**src/rtl/div_ctrl_pkg.sv**
```systemverilog
// Shared constants and state encoding for the divider controller.
package div_ctrl_pkg;

  localparam int REG_WIDTH = 32;

  localparam logic DIV_START = 1'b1;
  localparam logic DIV_STOP  = 1'b0;

  localparam logic [REG_WIDTH-1:0] ZERO_WORD = '0;

  // GUARD holds off a restart until the divider has left DivByZero/DivEnd.
  localparam logic [1:0] GUARD_LOAD = 2'd3;

  typedef enum logic [1:0] {
    DIV_CTRL_IDLE    = 2'b00,
    DIV_CTRL_BUSY    = 2'b01,
    DIV_CTRL_RELEASE = 2'b10,
    DIV_CTRL_GUARD   = 2'b11
  } div_ctrl_state_e;

endpackage

```
**src/rtl/gnrl_dfflr.sv**
```systemverilog
// Generic D flip-flop with load enable and synchronous active-high reset to zero.
module gnrl_dfflr #(
  parameter int DW = 1
) (
  input  logic          clk,
  input  logic          rst,
  input  logic          i_lden,
  input  logic [DW-1:0] i_dnxt,
  output logic [DW-1:0] o_qout
);

  logic [DW-1:0] r_q;

  // Capture on load enable; reset clears to zero.
  always_ff @(posedge clk) begin
    if (rst) begin
      r_q <= '0;
    end else if (i_lden) begin
      r_q <= i_dnxt;
    end
  end

  assign o_qout = r_q;

endmodule

```
**src/rtl/div_ctrl.sv**
```systemverilog
// EX-stage sequencer for the multi-cycle divider: starts it, stalls the pipe,
// strobes the HI/LO write on completion, and annuls it on a flush.
module div_ctrl
  import div_ctrl_pkg::*;
(
  input  logic                 clk,
  input  logic                 rst,
  input  logic                 div_req_i,
  input  logic                 div_signed_i,
  input  logic [REG_WIDTH-1:0] rs_data_i,
  input  logic [REG_WIDTH-1:0] rt_data_i,
  input  logic                 flush_i,
  input  logic [63:0]          div_result_i,
  input  logic                 div_ready_i,
  output logic                 div_start_o,
  output logic                 div_annul_o,
  output logic                 div_signed_o,
  output logic [REG_WIDTH-1:0] div_op1_o,
  output logic [REG_WIDTH-1:0] div_op2_o,
  output logic                 stallreq_o,
  output logic                 whilo_o,
  output logic [REG_WIDTH-1:0] hi_o,
  output logic [REG_WIDTH-1:0] lo_o
);

  logic [1:0]      r_state;
  logic [1:0]      r_cnt;
  div_ctrl_state_e w_state;
  div_ctrl_state_e w_state_nxt;
  logic [1:0]      w_state_nxt_bits;
  logic [1:0]      w_cnt_nxt;
  logic            w_start_nxt;
  logic            w_annul_nxt;
  logic            w_op_lden;
  logic            w_whilo;

  assign w_state          = div_ctrl_state_e'(r_state);
  assign w_state_nxt_bits = w_state_nxt;

  gnrl_dfflr #(.DW(2)) u_state (
    .clk    (clk),
    .rst    (rst),
    .i_lden (1'b1),
    .i_dnxt (w_state_nxt_bits),
    .o_qout (r_state)
  );

  gnrl_dfflr #(.DW(2)) u_cnt (
    .clk    (clk),
    .rst    (rst),
    .i_lden (1'b1),
    .i_dnxt (w_cnt_nxt),
    .o_qout (r_cnt)
  );

  gnrl_dfflr #(.DW(1)) u_start (
    .clk    (clk),
    .rst    (rst),
    .i_lden (1'b1),
    .i_dnxt (w_start_nxt),
    .o_qout (div_start_o)
  );

  gnrl_dfflr #(.DW(1)) u_annul (
    .clk    (clk),
    .rst    (rst),
    .i_lden (1'b1),
    .i_dnxt (w_annul_nxt),
    .o_qout (div_annul_o)
  );

  // Operands and signedness are captured only on the start edge, so they stay
  // frozen while the divider may re-read the sign bits at its final step.
  gnrl_dfflr #(.DW(1)) u_signed (
    .clk    (clk),
    .rst    (rst),
    .i_lden (w_op_lden),
    .i_dnxt (div_signed_i),
    .o_qout (div_signed_o)
  );

  gnrl_dfflr #(.DW(REG_WIDTH)) u_op1 (
    .clk    (clk),
    .rst    (rst),
    .i_lden (w_op_lden),
    .i_dnxt (rs_data_i),
    .o_qout (div_op1_o)
  );

  gnrl_dfflr #(.DW(REG_WIDTH)) u_op2 (
    .clk    (clk),
    .rst    (rst),
    .i_lden (w_op_lden),
    .i_dnxt (rt_data_i),
    .o_qout (div_op2_o)
  );

  // Next-state and strobe decode; flush outranks ready while busy.
  always_comb begin
    w_state_nxt = w_state;
    w_cnt_nxt   = r_cnt;
    w_start_nxt = div_start_o;
    w_annul_nxt = 1'b0;
    w_op_lden   = 1'b0;
    w_whilo     = 1'b0;
    case (w_state)
      DIV_CTRL_IDLE: begin
        if (div_req_i && !flush_i) begin
          w_op_lden   = 1'b1;
          w_start_nxt = DIV_START;
          w_state_nxt = DIV_CTRL_BUSY;
        end
      end
      DIV_CTRL_BUSY: begin
        if (flush_i) begin
          w_annul_nxt = 1'b1;
          w_start_nxt = DIV_STOP;
          w_cnt_nxt   = GUARD_LOAD;
          w_state_nxt = DIV_CTRL_GUARD;
        end else if (div_ready_i) begin
          w_whilo     = !rst;
          w_start_nxt = DIV_STOP;
          w_state_nxt = DIV_CTRL_RELEASE;
        end
      end
      DIV_CTRL_RELEASE: begin
        if (!div_ready_i) begin
          w_state_nxt = DIV_CTRL_IDLE;
        end
      end
      DIV_CTRL_GUARD: begin
        if (r_cnt == 2'd0) begin
          if (!div_ready_i) begin
            w_state_nxt = DIV_CTRL_IDLE;
          end
        end else begin
          w_cnt_nxt = r_cnt - 2'd1;
        end
      end
      default: begin
        w_state_nxt = DIV_CTRL_IDLE;
      end
    endcase
  end

  // The pipe only advances on the completion cycle; everything else with a
  // pending request holds it.
  assign stallreq_o = div_req_i & ~w_whilo;
  assign whilo_o    = w_whilo;
  assign hi_o       = w_whilo ? div_result_i[63:32] : ZERO_WORD;
  assign lo_o       = w_whilo ? div_result_i[31:0]  : ZERO_WORD;

endmodule

```
**config.mk**
```make
export PLATFORM = asap7
export DESIGN_NAME = div_ctrl
export DESIGN_NICKNAME = d
export VERILOG_FILES = /design/src/rtl/div_ctrl_pkg.sv /design/src/rtl/gnrl_dfflr.sv /design/src/rtl/div_ctrl.sv
export SDC_FILE = /design/constraint.sdc
export NUM_CORES = 1
export LEC_CHECK = 0
export BUFFER_PORTS_ARGS = -buffer_cell BUFx2_ASAP7_75t_R
export CORE_AREA = 1.5 1.5 14.6 14.8
export CORNER = BC
export DETAILED_ROUTE_END_ITERATION = 10
export DIE_AREA = 0 0 16.1 16.3
export MAX_ROUTING_LAYER = M5
export PLACE_DENSITY = 0.66
export SLEW_MARGIN = 20
export SYNTH_ARGS = -nofsm -noshare
export SYNTH_HDL_FRONTEND = slang
export SYNTH_HIERARCHICAL = 1
export SYNTH_MINIMUM_KEEP_SIZE = 0
export SYNTH_SLANG_ARGS = --single-unit
```
**constraint.sdc**
```tcl
# times in ps, capacitances in fF
create_clock -name clk -period 210 [get_ports clk]
set_input_delay 31.5 -clock clk [delete_from_list [all_inputs] [get_ports clk]]
set_output_delay 31.5 -clock clk [all_outputs]
set_load 3 [all_outputs]
```
Word-level counts from Yosys, hierarchy flattened
Index checks and enable logic that the tools add are counted.

Add/subtract/negate cells: 1. Eq/ne operators: 8. Multiplexer cells: 21. Bitwise logic cells: 3. Reduce and logical (&&, ||, !) cells: 11.

Operators by type and width (count): $mux W32 (2); $mux W2 (7); $mux W1 (9); $reduce_and A3 Y1 (3); $ne A2 B2 Y1 const B (4); $pmux W2 S4 (1); $eq A2 B2 Y1 const B (2); $logic_not A2 Y1 (2); $pmux W2 S2 (1); $reduce_bool A2 Y1 (2); $ne A3 B3 Y1 const B (1); $eq A2 B1 Y1 const B (1); $logic_not A1 Y1 (2); $not A1 Y1 (2); $pmux W1 S2 (1); $reduce_or A2 Y1 (1); $sub A2 B1 Y2 const B (1); $and A1 B1 Y1 (1); $logic_and A1 B1 Y1 (1).

Register bits: 71. Bits of input ports: 134. Output and inout port bits: 133. Word-level logic and storage cells: 51.

Depth between registers and ports, before layout
Gate-level depths: netlist of run 1.

Word-level depth: 6. Gate-level depth with buffers: 7. Gate-level depth less buffers: 6.

Hierarchy
The synthesis of run 1 kept the hierarchy.

By module, submodules not included: gnrl_dfflr (u_op1 ...) (times used 2, cells each 171, area an instance 22.016 um^2, sequential area each 9.331 um^2); div_ctrl (times used 1, cells each 98, area an instance 11.781 um^2, sequential area each 0.000 um^2); gnrl_dfflr (u_cnt ...) (times used 2, cells each 10, area an instance 1.254 um^2, sequential area each 0.583 um^2); gnrl_dfflr (u_annul ...) (times used 3, cells each 5, area an instance 0.627 um^2, sequential area each 0.292 um^2).

Least setup slack after synthesis of run 1
No wires, ideal clock.

Path kind: reg2reg. Start point: register u_state.r_q[0] (netlist: u_state/o_qout[0]). End point: register u_op1.r_q[29] (netlist: u_op1/o_qout[29]). Library setup time: 15.3 ps. Arrival time: 171.0 ps. Required time: 194.7 ps. Path slack: 23.7 ps. Stages on the path, launching flop included: 8. Path buffers: 2. Period minus slack after synthesis: 186.3 ps. Cell sequence: DFFHQNx1 > INVx1 > INVx1 > AND3x1 > BUFx12f > BUFx6f > NAND2x1 > AOI21x1.

Longest elaborated chain between the ends: 2.

Ends and longest elaborated chain: start: declaration (line gnrl_dfflr.sv:12) `logic [DW-1:0] r_q;`; start signal: assignment (line gnrl_dfflr.sv:19) `r_q <= i_dnxt;`; $logic_not A2 Y1 (line div_ctrl.sv:106) `case (w_state)`; $mux W1 (line div_ctrl.sv:106); via w_op_lden (line div_ctrl.sv:34) `logic w_op_lden;`; end signal: assignment (line gnrl_dfflr.sv:19); end: declaration (line gnrl_dfflr.sv:12).

The timed path passes the listed nets, and every way through them passes these cells. A chain may end at the register's enable or synchronous reset.

Worst setup path in the final report of run 1
Start point: register u_state.r_q[1] (netlist: u_state/o_qout[1]). End point: output port lo_o[6].

Longest elaborated chain between the ends: 3.

Ends and longest elaborated chain: $eq A2 B1 Y1 (line div_ctrl.sv:106); $mux W1 (line div_ctrl.sv:106); $mux W32 (line div_ctrl.sv:151) `assign lo_o = w_whilo ? div_result_i[31:0] : ZERO_WORD;`; end: declaration (line div_ctrl.sv:23) `output logic [REG_WIDTH-1:0] lo_o`.

No other way between the ends.

==> results of run 1 <==
## sequential cells by signal, summed over array words and instances (netlist names)
| register | flops |
|---|---|
| u_op1/o_qout | 32 |
| u_op2/o_qout | 32 |
| u_cnt/o_qout | 2 |
| u_state/o_qout | 2 |
| u_annul/o_qout | 1 |
| u_signed/o_qout | 1 |
| u_start/o_qout | 1 |
## cell type report
| cell class | count | area [um^2] |
|---|---|---|
| Inverter | 76 | 3.35 |
| Sequential cell | 71 | 20.7 |
| Tap cell | 96 | 2.80 |
| Tie cell | 12 | 0.525 |
| Fill cell | 811 | 74.0 |
| Multi-Input combinational cell | 298 | 32.6 |
| Timing Repair Buffer | 357 | 33.9 |
| Clock buffer | 13 | 1.50 |
## cells in the mapped netlist
cell | count | area [um^2]
AO21x1 | 5 | 0.437
BUFx6f | 6 | 0.875
BUFx2 | 1 | 0.0729
AND4x2 | 1 | 0.117
OR3x1 | 1 | 0.0875
NAND2x1 | 72 | 6.30
OA21x2 | 3 | 0.306
INVx1 | 76 | 3.32
NOR2x1 | 2 | 0.175
NOR2x2 | 1 | 0.146
AND3x1 | 2 | 0.175
AOI21x1 | 72 | 8.40
OR2x2 | 63 | 5.51
BUFx3 | 9 | 0.787
OR2x4 | 8 | 0.933
TIEHIx1 | 1 | 0.0437
AND2x2 | 24 | 2.10
OR4x1 | 1 | 0.102
AO22x1 | 1 | 0.131
DFFHQNx1 | 71 | 20.7
BUFx12f | 13 | 3.41
OAI21x1 | 1 | 0.117
AND2x4 | 40 | 5.83
OA211x2 | 1 | 0.117
## power by group through the flow
stage	Combinational [W]	Sequential (W)	Clock, W
global route	0.000324	0.000559	0.000360
global placement	0.000267	0.000575	0
finish	0.000311	0.000558	0.000337
floorplan	0.000182	0.000574	0
detailed placement	0.000269	0.000576	0
CTS	0.000311	0.000558	0.000345
## what timing repair did
action	in CTS	in global routing
setup buffers	3	1
gates resized for setup	209	26
hold endpoints to repair	65	0
hold buffers	65	0
cloned	8	1
setup endpoints to repair	66	66
pin swaps	37	21
## metal layers
metal,GRT usage,up-vias,part of all wire
M7,-,-,0
M2,0.145,2466,0.35
M3,0.159,330,0.46
M5,0.0377,0,0.076
M1,-,2099,-
M6,-,0,0
M4,0.0409,126,0.11
## stage by stage
step	total power [W]	util	worst slack, ps	cell area (um^2)
CTS	0.00121	0.556	-31.3	94.1
finish	0.00121	0.563	-30.6	95.3
detailed placement	0.000845	0.469	12.2	79.4
global placement	0.000842	0.469	14.6	79.4
floorplan	0.000756	-	23.7	60.7
global route	0.00124	0.563	-40.2	95.3
## cell families after synthesis
logic type | count (synthesis)
AO/OA/AOI/OAI | 83
buffers and inverters | 105
flip-flops | 71
other | 1
AND/OR/NAND/NOR | 215
## worst min-delay path, stage by stage
cell and delay (ps):
BUFx2 10, BUFx2 12, NAND2x1 7, AOI21x1 7
## path summary, 6_finish.rpt
path | from | endpoint | slack, ps | depth (start not counted)
setup / recovery | u_state/o_qout[1] | lo_o[6] | -31 | 7
hold / removal | rs_data_i[6] | u_op1/o_qout[6] | 9 | 4
setup reg to reg | u_state/o_qout[1] | u_op2/o_qout[16] | 8 | 8
hold reg to reg | u_op2/o_qout[6] | u_op2/o_qout[6] | 46 | 2
==> results.txt, run 1 <==
The flow ran to the end, but the final reports show violations. The per-cell via count in the routed design is 5.44. Measured along the y axis, the die boundary spans 16.3 um.

The register share of total power is 0.463. The relative area change from synthesis to final layout came out at 58.4%. The slowest stage of the critical path is the DFFHQNx1 cell.

Summed over all nets, the switching power comes to between 0.0003 and 0.0004 W. The worst slew margin relative to its limit came out at 0.404. In the routed design, unresolved DRC markers number 0. The tree is rooted in a BUFx4. The worst-margin pin slew came out at around 190 ps. The cell area after technology mapping is between 60 and 70 um^2. The number of I/O port buffers is 266. Setup repair after global routing could not meet its margin everywhere.

The boundary pin count is around 270. The amount of wire on M3 after detailed routing is 805 um. The worst setup slack after layout came out at -30.6 ps. Hold is met by 8.76 ps.

The number of buffers inserted during clock tree synthesis is 9. Entering global routing, the biggest net connects 72 pins. The H-tree depth is 3. The average size of a mapped cell came out at 0.127 um^2. The initial core utilization came out at 0.355.

For the worst setup path, the data required time is 179 ps. The fraction of the mapped netlist area in compound gates is 0.158. The width of the die came out at 16.1 um.

The number of DRC markers after the initial detailed-route iteration came out at 39. IR analysis of the VDD net gives a maximum drop of 0.00462 V. Of the total synthesized cell area, the portion taken by full adders, half adders and majority gates is 0. The number of nets still failing antenna checks after routing came out at 0.

For this block, the routed nets add up to 1740 um of wire. The Yosys step of the flow raised 39 warnings. The combinational family with the most area after synthesis is simple AND/OR/NAND/NOR gates. The library cell used most frequently in the layout, excluding fill and tap cells, is BUFx2. The total die area is 262 um^2. For this run the aggregate overflow at the end of global routing stands at 0. Data arrives at the worst endpoint at about 210 ps. STA classifies the critical path endpoint as an output pin. The final reports fail on negative setup slack. The cell internal power dissipation is 0.000873 W.

The wire length of the first global-routing pass came out at 2620 um. The combinational group share of total power is 0.258. The first detailed-routing pass ran for 4 iterations. The final weighted congestion in routability-driven placement came out at 0.627.

The simple-gate share of the synthesized area came out at 0.357. The clock share of power came out at 0.280. After detailed routing, the average wire length per cell comes to 1.89 um.

The switching share of total power came out at 0.277. The largest stage delay on the critical path is 42 ps. The tool flagged a number of max-cap violations equal to 0.

The maximum fanout encountered on the critical timing path came out at 8. The antenna diode instance count is 0. The clock passes through at most 2 buffers. The total global-route track usage came out at 0.102. The M2 wire length came out at slightly above 600 um. Counting stages on the worst path, the most repeated cell is BUFx12f.

The number of placed instances, taps included came out at 832. The leakage power figure came out at 75.7 nW. The count of cell types in the netlist came out at 24. The number of sinks on the clock net came out at between 70 and 80. The half-perimeter wire length after placement came out at 1310 um. Of the total synthesized cell area, the portion taken by XOR and XNOR cells is 0. The number of pins exceeding their max-slew limit in the final report is 0. The critical path contains buffers and inverters numbering 4 combined.

The summed negative setup slack over all endpoints is -1765 ps. The total setup violations reported at the end of the flow is 66. In the layout the commonest cells are 265 x BUFx2, 74 x INVx1, 73 x BUFx6f. The via count of the first global-routing pass is 5126. The filler-free cell count of the finished design came out at 923.

The signal on the critical path passes through INVx2 > NOR2x2 > AND4x2 > BUFx12f > BUFx12f > AND2x4 > BUFx6f. The worst setup path is launched from a flip-flop. For the finished layout, the period the worst path requires is 241 ps.

The final worst clock skew came out at between 2 and 3 ps. In the finished design, the share of the clock period the worst path needs comes to 1.15. The area of the core is between 150 and 200 um^2. The clock transition at the registers of the reported paths came out at 17 ps.

After the last flow step, the layout net total stands at 959. The tightest min-delay check is of the in2reg type. The power per standard cell area is 12700 nW/um^2.

The TritonCTS clock tree is built. The final number of hold-violating endpoints came to 0. Derived from the worst setup path, the maximum achievable clock frequency is 4.16 GHz. Across all layers, the routed design uses 5021 vias. The synthesized design contains 71 register bits. The clock insertion delay at the later pin of the skew report came out at approximately 46 ps.

Broken down by cell family, the worst path's largest delay share belongs to buffers and inverters. The sum of M4 wire segment lengths after detailed routing came out at 196 um. The share of the yosys chip area belonging to registers is 0.344. Of the cells placed in the final design, the portion with a size suffix greater than 1 is 0.623. The gate count after technology mapping is roughly 480. The site row count is 48. The critical path is of the reg2out type.
(Power assumes the default switching activity.)
==> run 2, diff against run 1 <==
Settings changed: BUFFER_PORTS_ARGS -buffer_cell BUFx2_ASAP7_75t_R to -buffer_cell BUFx3_ASAP7_75t_R.
==> run 2 against run 1 <==
  * The flow still finishes with violations (negative setup slack)
  * Core utilization is 1.0 points lower
  * Combinational power grew 8.0%
  * Die area unchanged
  * Power up 4.5%
  * Final cell count stayed put
  * Worst setup slack gained 1.7 ps
  * Via count fell by 2.5%
  * Largest cell class unchanged
  * Clock-buffer cell count unchanged
  * Critical endpoint is now hi_o[14]
  * Clock power up 9.2%
  * First-iteration DRC count grew 59%
  * Hold slack lost 1.2 ps
==> results.txt, run 2 (synthesis results as in run 1) <==
The flow ran to the end, but the final reports show violations. The final reports fail on negative setup slack. The fraction of layout instances using a drive strength above 1 is 0.622 (-0.00121).

The number of sinks on the clock net came out at 71 (unchanged). The area of the core was 169 um^2 (unchanged). The worst slew margin relative to its limit was 0.287 (-0.116). The wire length of the first global-routing pass came out at 2630 um (+0.19%). The min-delay analysis places its worst path in the category in2reg. The required time reported for the critical path endpoint is 179 ps (about the same). The maximum clock frequency came out at 4.19 GHz (+0.72%). The final-stage net count came out at 957 (-0.21%). The final weighted congestion in routability-driven placement came out at 0.629 (+0.29%). The worst setup path is captured at an output pin. The maximum number of pins on one net before global-route repair came to 72 (unchanged). The total global-route track usage came to 0.101 (-0.000346). The total via count in the routed design is 4894 (-2.5%). The final number of hold-violating endpoints came to 0 (unchanged).

The average detailed-routed wire length per instance came out at 1.84 um (-2.3%). The H-tree depth came to 3 (unchanged). The number of placed instances, taps included was 834 (+0.24%). The leakage power figure is 73.1 nW (-3.4%).

The clock insertion delay at the later pin of the skew report is 46 ps (about the same). The cell area after placement is 83.4 um^2 (+5.0%). The worst setup slack before clock tree synthesis is 13.5 ps (+1.29 ps). The via count of the first global-routing pass is 5228 (+2.0%).

The number of buffers on the longest clock path came to 2 (unchanged). The endpoint arrival time on the critical path is 207 ps (-2 ps). The filler-free cell count of the finished design was 923 (unchanged).

The antenna diode instance count came out at 0 (unchanged). The global route total overflow came to 0 (unchanged). The number of nets still failing antenna checks after routing came out at 0 (unchanged).

The number of optimization iterations in the first detailed-route pass came out at 2 (-2). The number of DRC markers after the initial detailed-route iteration is 62 (+59%). The final design instance area without fill came to 93.6 um^2 (-1.8%). The vertical die dimension is 16.3 um (unchanged). The site row count was 48 (unchanged).

The width of the die is 16.1 um (unchanged). The worst setup slack after layout is -28.9 ps (+1.72 ps). The top cell types in the final layout, fill and taps aside, are 241 x BUFx3, 74 x INVx1, 72 x AOI21x1, 72 x NAND2x1, 71 x DFFHQNx1. The clock transition at the registers of the reported paths is 17 ps (about the same). The max-cap violation count came out at 0 (unchanged). The post-detailed-route DRC marker count came out at 0 (unchanged). The peak supply drop is 0.00446 V (-3.6%).

TritonCTS built the clock tree. STA classifies the critical path startpoint as a flip-flop. The maximum fanout encountered on the critical timing path came to 13 (+5). The total wirelength of the detailed-routed design is 1700 um (-2.3%). The fraction of the cycle the final worst path needs was 1.14 (-0.00821). The final worst clock skew is 2.41 ps (-0.290 ps).

The total die area is 262 um^2 (unchanged). The most common cell after layout, fill and taps aside is BUFx3. The number of buffers inserted during clock tree synthesis came out at 9 (unchanged). The critical path in this run is classified as reg2out.

The power per standard cell area came out at 13500 nW/um^2 (+6.4%). The initial core utilization came out at 0.355 (unchanged). The per-cell via count in the routed design came out at 5.30 (-2.5%). The cell sitting at the root of the clock tree is a BUFx4.

The worst-margin pin slew is 228 ps (+37.3 ps). The total setup violations reported at the end of the flow is 66 (unchanged). The boundary pin count came to 267 (unchanged). The final period demand of the worst path came out at 239 ps (-1.72 ps).

The number of pins exceeding their max-slew limit in the final report is 0 (unchanged). The relative area change from synthesis to final layout came out at 55.5%. The number of I/O port buffers is 266 (unchanged). Setup repair after global routing could not meet its margin everywhere. The half-perimeter wire length after placement came out at 1350 um (+2.5%).
## run 2: cell count changes in the layout (fill, tap and decap cells not counted), sizes merged
cell / before / now
INV: 76 / 78
BUF: 370 / 368
## run 2: cell type report
| cell class | instances | area [um^2] |
|---|---|---|
| fill | 888 | 75.7 |
| timing repair buffer | 355 | 33.3 |
| multi-input combinational | 298 | 31.3 |
| sequential | 71 | 20.7 |
| inverter | 76 | 3.35 |
| tap | 96 | 2.80 |
| clock buffer | 13 | 1.57 |
| tie | 12 | 0.525 |
| clock inverter | 2 | 0.146 |
## run 2: stage by stage
stage,hold slack (ps),setup TNS (ps),power (W),util
5_1_grt,4.87,-2295,0.00130,0.553
4_1_cts,6.50,-1737,0.00127,0.551
6_report,7.59,-1721,0.00126,0.553
2_1_floorplan,26.2,0,0.000756,-
3_3_place_gp,46.1,0,0.000875,0.493
3_5_place_dp,46.2,0,0.000878,0.493
## run 2: worst max-delay path: stages, from the launching register on
cell and delay, ps:
DFFHQNx1 43, INVx2 10, NOR2x2 8, AND4x2 33
BUFx6f 18, BUFx12f 15, AND2x4 16, BUFx6f 12
## run 2: final timing paths
check,startpoint,end,slack [ps],cells after the start
max,u_state/o_qout[1],hi_o[14],-29,7
min,rs_data_i[21],u_op1/o_qout[21],8,4
max reg2reg,u_state/o_qout[1],u_op1/o_qout[14],15,7
min reg2reg,u_op1/o_qout[18],u_op1/o_qout[18],46,2
## run 2: routing by layer
metal	up-vias	routed length [um]	GRT usage
M1	2097	-	-
M2	2362	633	0.151
M3	307	758	0.157
M4	128	158	0.0326
M5	0	149	0.0402
M6	0	0	-
M7	-	0	-
## run 2: where the power goes
part           switching (W)  internal, W
clock network       0.000179     0.000188
registers          0.0000137     0.000544
logic               0.000150     0.000185
## run 2: what timing repair did
item	in CTS	in global routing
endpoints found under the hold margin	65	0
resized for setup	82	3
cloned	4	0
hold buffers	65	0
pin swaps	2	12
setup endpoints to repair	66	66
setup buffers	4	1
==> run 3, diff against run 2 <==
Settings changed: HOLD_SLACK_MARGIN set to 10.0.
==> run 3 against run 2 <==
  * The run still ends with negative setup slack unresolved
  * Clock power about the same
  * Core utilization is 2.8 points higher
  * Clock skew grew 0.056 ps
  * Clock-buffer cell count unchanged
==> results.txt, run 3 (synthesis results as in run 1) <==
The library cells used most frequently in the layout, excluding fill and tap cells, are 241 x BUFx3, 130 x BUFx2, 74 x INVx1. The clock share of power came out at 0.286 (-0.005). The number of pins exceeding their max-slew limit in the final report is 0 (unchanged). The via count of the first global-routing pass came out at 5509 (+5.4%). The worst hold slack across all endpoints is 12.3 ps (+4.74 ps). The total global-route track usage came out at 0.106 (+0.00432). The boundary pin count is 267 (unchanged). The cell internal power dissipation is 0.000937 W (+2.2%).

The total setup violations reported at the end of the flow came out at 66 (unchanged). The required time reported for the critical path endpoint came to 179 ps (about the same). The H-tree depth is 3 (unchanged). The number of buffers inserted during clock tree synthesis came out at 9 (unchanged). The total via count in the routed design was 5208 (+6.4%).

The cell sitting at the root of the clock tree is a BUFx4. The worst slew margin relative to its limit came out at 0.269 (-0.0180). The worst path buffer plus inverter count is 4 (unchanged). The post-layout utilization of the core is 0.580 (+0.0275). The startpoint type of the worst setup path is a flip-flop.

The initial core utilization came out at 0.355 (unchanged). The number of sinks on the clock net came out at 71 (unchanged). Walking the worst path, the cells encountered are INVx2 > NOR2x2 > AND4x2 > BUFx6f > BUFx12f > AND2x4 > BUFx6f. The number of buffers on the longest clock path came out at 2 (unchanged). The clock transition at the registers of the reported paths is 16 ps (-2 ps). The width of the die is 16.1 um (unchanged).

TritonCTS built the clock tree. The number of optimization iterations in the first detailed-route pass came to 3 (+1). The register share of total power came to 0.433 (-0.009).

The leakage power figure is 75.8 nW (+3.8%). The number of nets still failing antenna checks after routing came to 0 (unchanged). The worst setup slack after layout came out at -27.7 ps (+1.22 ps). The total power is 0.00129 W (+2.2%). The cell area after placement came out at 83.4 um^2 (unchanged). The final period demand of the worst path is 238 ps (-1.22 ps). The site row count came to 48 (unchanged). The area of the core came out at 169 um^2 (unchanged). The category of the critical setup timing path is reg2out. The final design instance area without fill came out at 98.3 um^2 (+5.0%). The largest stage delay on the critical path is 43 ps (about the same). The number of placed instances, taps included came out at 834 (unchanged).

The vertical die dimension came to 16.3 um (unchanged). The combinational group share of total power came out at 0.281 (+0.015). The library cell used most frequently in the layout, excluding fill and tap cells, is BUFx3. The peak supply drop came out at 0.00449 V (+0.75%). The total die area came to 262 um^2 (unchanged). The final weighted congestion in routability-driven placement is 0.629 (unchanged). The wire length of the first global-routing pass was 2740 um (+4.5%). The switching component of the power came to 0.000351 W (+2.3%). The worst-margin pin slew is 234 ps (+5.76 ps). The final-stage net count came out at 1021 (+6.7%). The min-delay analysis places its worst path in the category in2reg. The antenna diode instance count came out at 0 (unchanged). The largest individual stage delay along the critical path comes from the cell DFFHQNx1. The half-perimeter wire length after placement came out at 1350 um (unchanged). The number of I/O port buffers is 266 (unchanged). The average detailed-routed wire length per instance came to 1.79 um (-3.1%). The max-cap violation count is 0 (unchanged). The per-cell via count in the routed design came to 5.28 (-0.48%). The relative area change from synthesis to final layout is 63.3%. The maximum clock frequency came out at 4.21 GHz (+0.51%). Counting stages on the worst path, the most repeated cell is BUFx6f. The final worst clock skew came to 2.46 ps (+0.0565 ps). The fraction of layout instances using a drive strength above 1 came out at 0.649 (+0.0272). The final number of hold-violating endpoints came to 0 (unchanged).

The maximum fanout encountered on the critical timing path was 13 (unchanged). On the critical path the largest part of the delay comes from simple AND/OR/NAND/NOR gates. The power per standard cell area is 13100 nW/um^2 (-2.6%).

Setup repair after global routing could not meet its margin everywhere. The number of DRC markers after the initial detailed-route iteration was 67 (+8.1%). The total wirelength of the detailed-routed design came to 1760 um (+3.6%). The fraction of the cycle the final worst path needs is 1.13 (-0.00579).

The switching share of total power came out at 0.273 (+0.000350). The checks that failed: negative setup slack. The maximum number of pins on one net before global-route repair was 72 (unchanged). The element type at the critical path end is an output pin. The run finished, with violations left. The endpoint arrival time on the critical path is 206 ps (about the same). The post-detailed-route DRC marker count was 0 (unchanged). The clock insertion delay at the later pin of the skew report was 46 ps (about the same). The global route total overflow came to 0 (unchanged).

The filler-free cell count of the finished design is 987 (+6.9%).
run 3: changes by cell type in the layout (fill, tap and decap cells not counted):
cell,change
BUFx2,+64
run 3: power by group through the flow:
stage	Sequential, W	Combinational (W)	Clock, W
after floorplan	0.000574	0.000182	0
after global placement	0.000576	0.000299	0
after detailed placement	0.000576	0.000302	0
after CTS	0.000558	0.000361	0.000375
after global routing	0.000559	0.000377	0.000389
final	0.000558	0.000362	0.000369
run 3: area by class of cell:
type | instances | area [um^2]
Inverter | 76 | 3.35
Sequential cell | 71 | 20.7
Fill cell | 880 | 71.1
Clock inverter | 2 | 0.146
Clock buffer | 13 | 1.57
Tap cell | 96 | 2.80
Timing Repair Buffer | 419 | 37.9
Multi-Input combinational cell | 298 | 31.3
Tie cell | 12 | 0.525
run 3: layer usage:
metal	GRT usage	vias up	wire length [um]
M1	-	2225	-
M2	0.157	2541	651
M3	0.167	312	805
M4	0.0322	130	158
M5	0.0396	0	147
M6	-	0	0
M7	-	-	0
run 3: path summary, 6_finish.rpt:
path,slack (ps),to,cells after the start,start
worst max-delay path,-28,hi_o[14],7,u_state/o_qout[1]
worst min register to register,46,u_op1/o_qout[18],2,u_op1/o_qout[18]
worst max register to register,14,u_op1/o_qout[19],7,u_state/o_qout[1]
worst min-delay path,12,u_signed/o_qout,4,div_signed_i
run 3: worst reg2reg max path: stages, from the launching register on:
cell and delay [ps]:
DFFHQNx1 41, INVx2 12, NOR2x2 8, BUFx3 17
AND3x4 34, BUFx6f 37, OR2x2 26, AOI21x1 8
run 3: through the flow:
stage	worst slack (ps)	TNS, ps
finish	-27.7	-1673
global route	-37.8	-2287
floorplan	23.7	0
CTS	-29.0	-1737
detailed placement	13.5	0
global placement	16.3	0
run 3: repair_timing:
action | 4_1_cts | 5_1_grt
gates resized for setup | 82 | 3
gates cloned | 4 | 0
pin swaps | 2 | 12
hold buffers | 129 | 0
endpoints found under the hold margin | 65 | 0
setup endpoints to repair | 66 | 66
setup buffers | 4 | 1
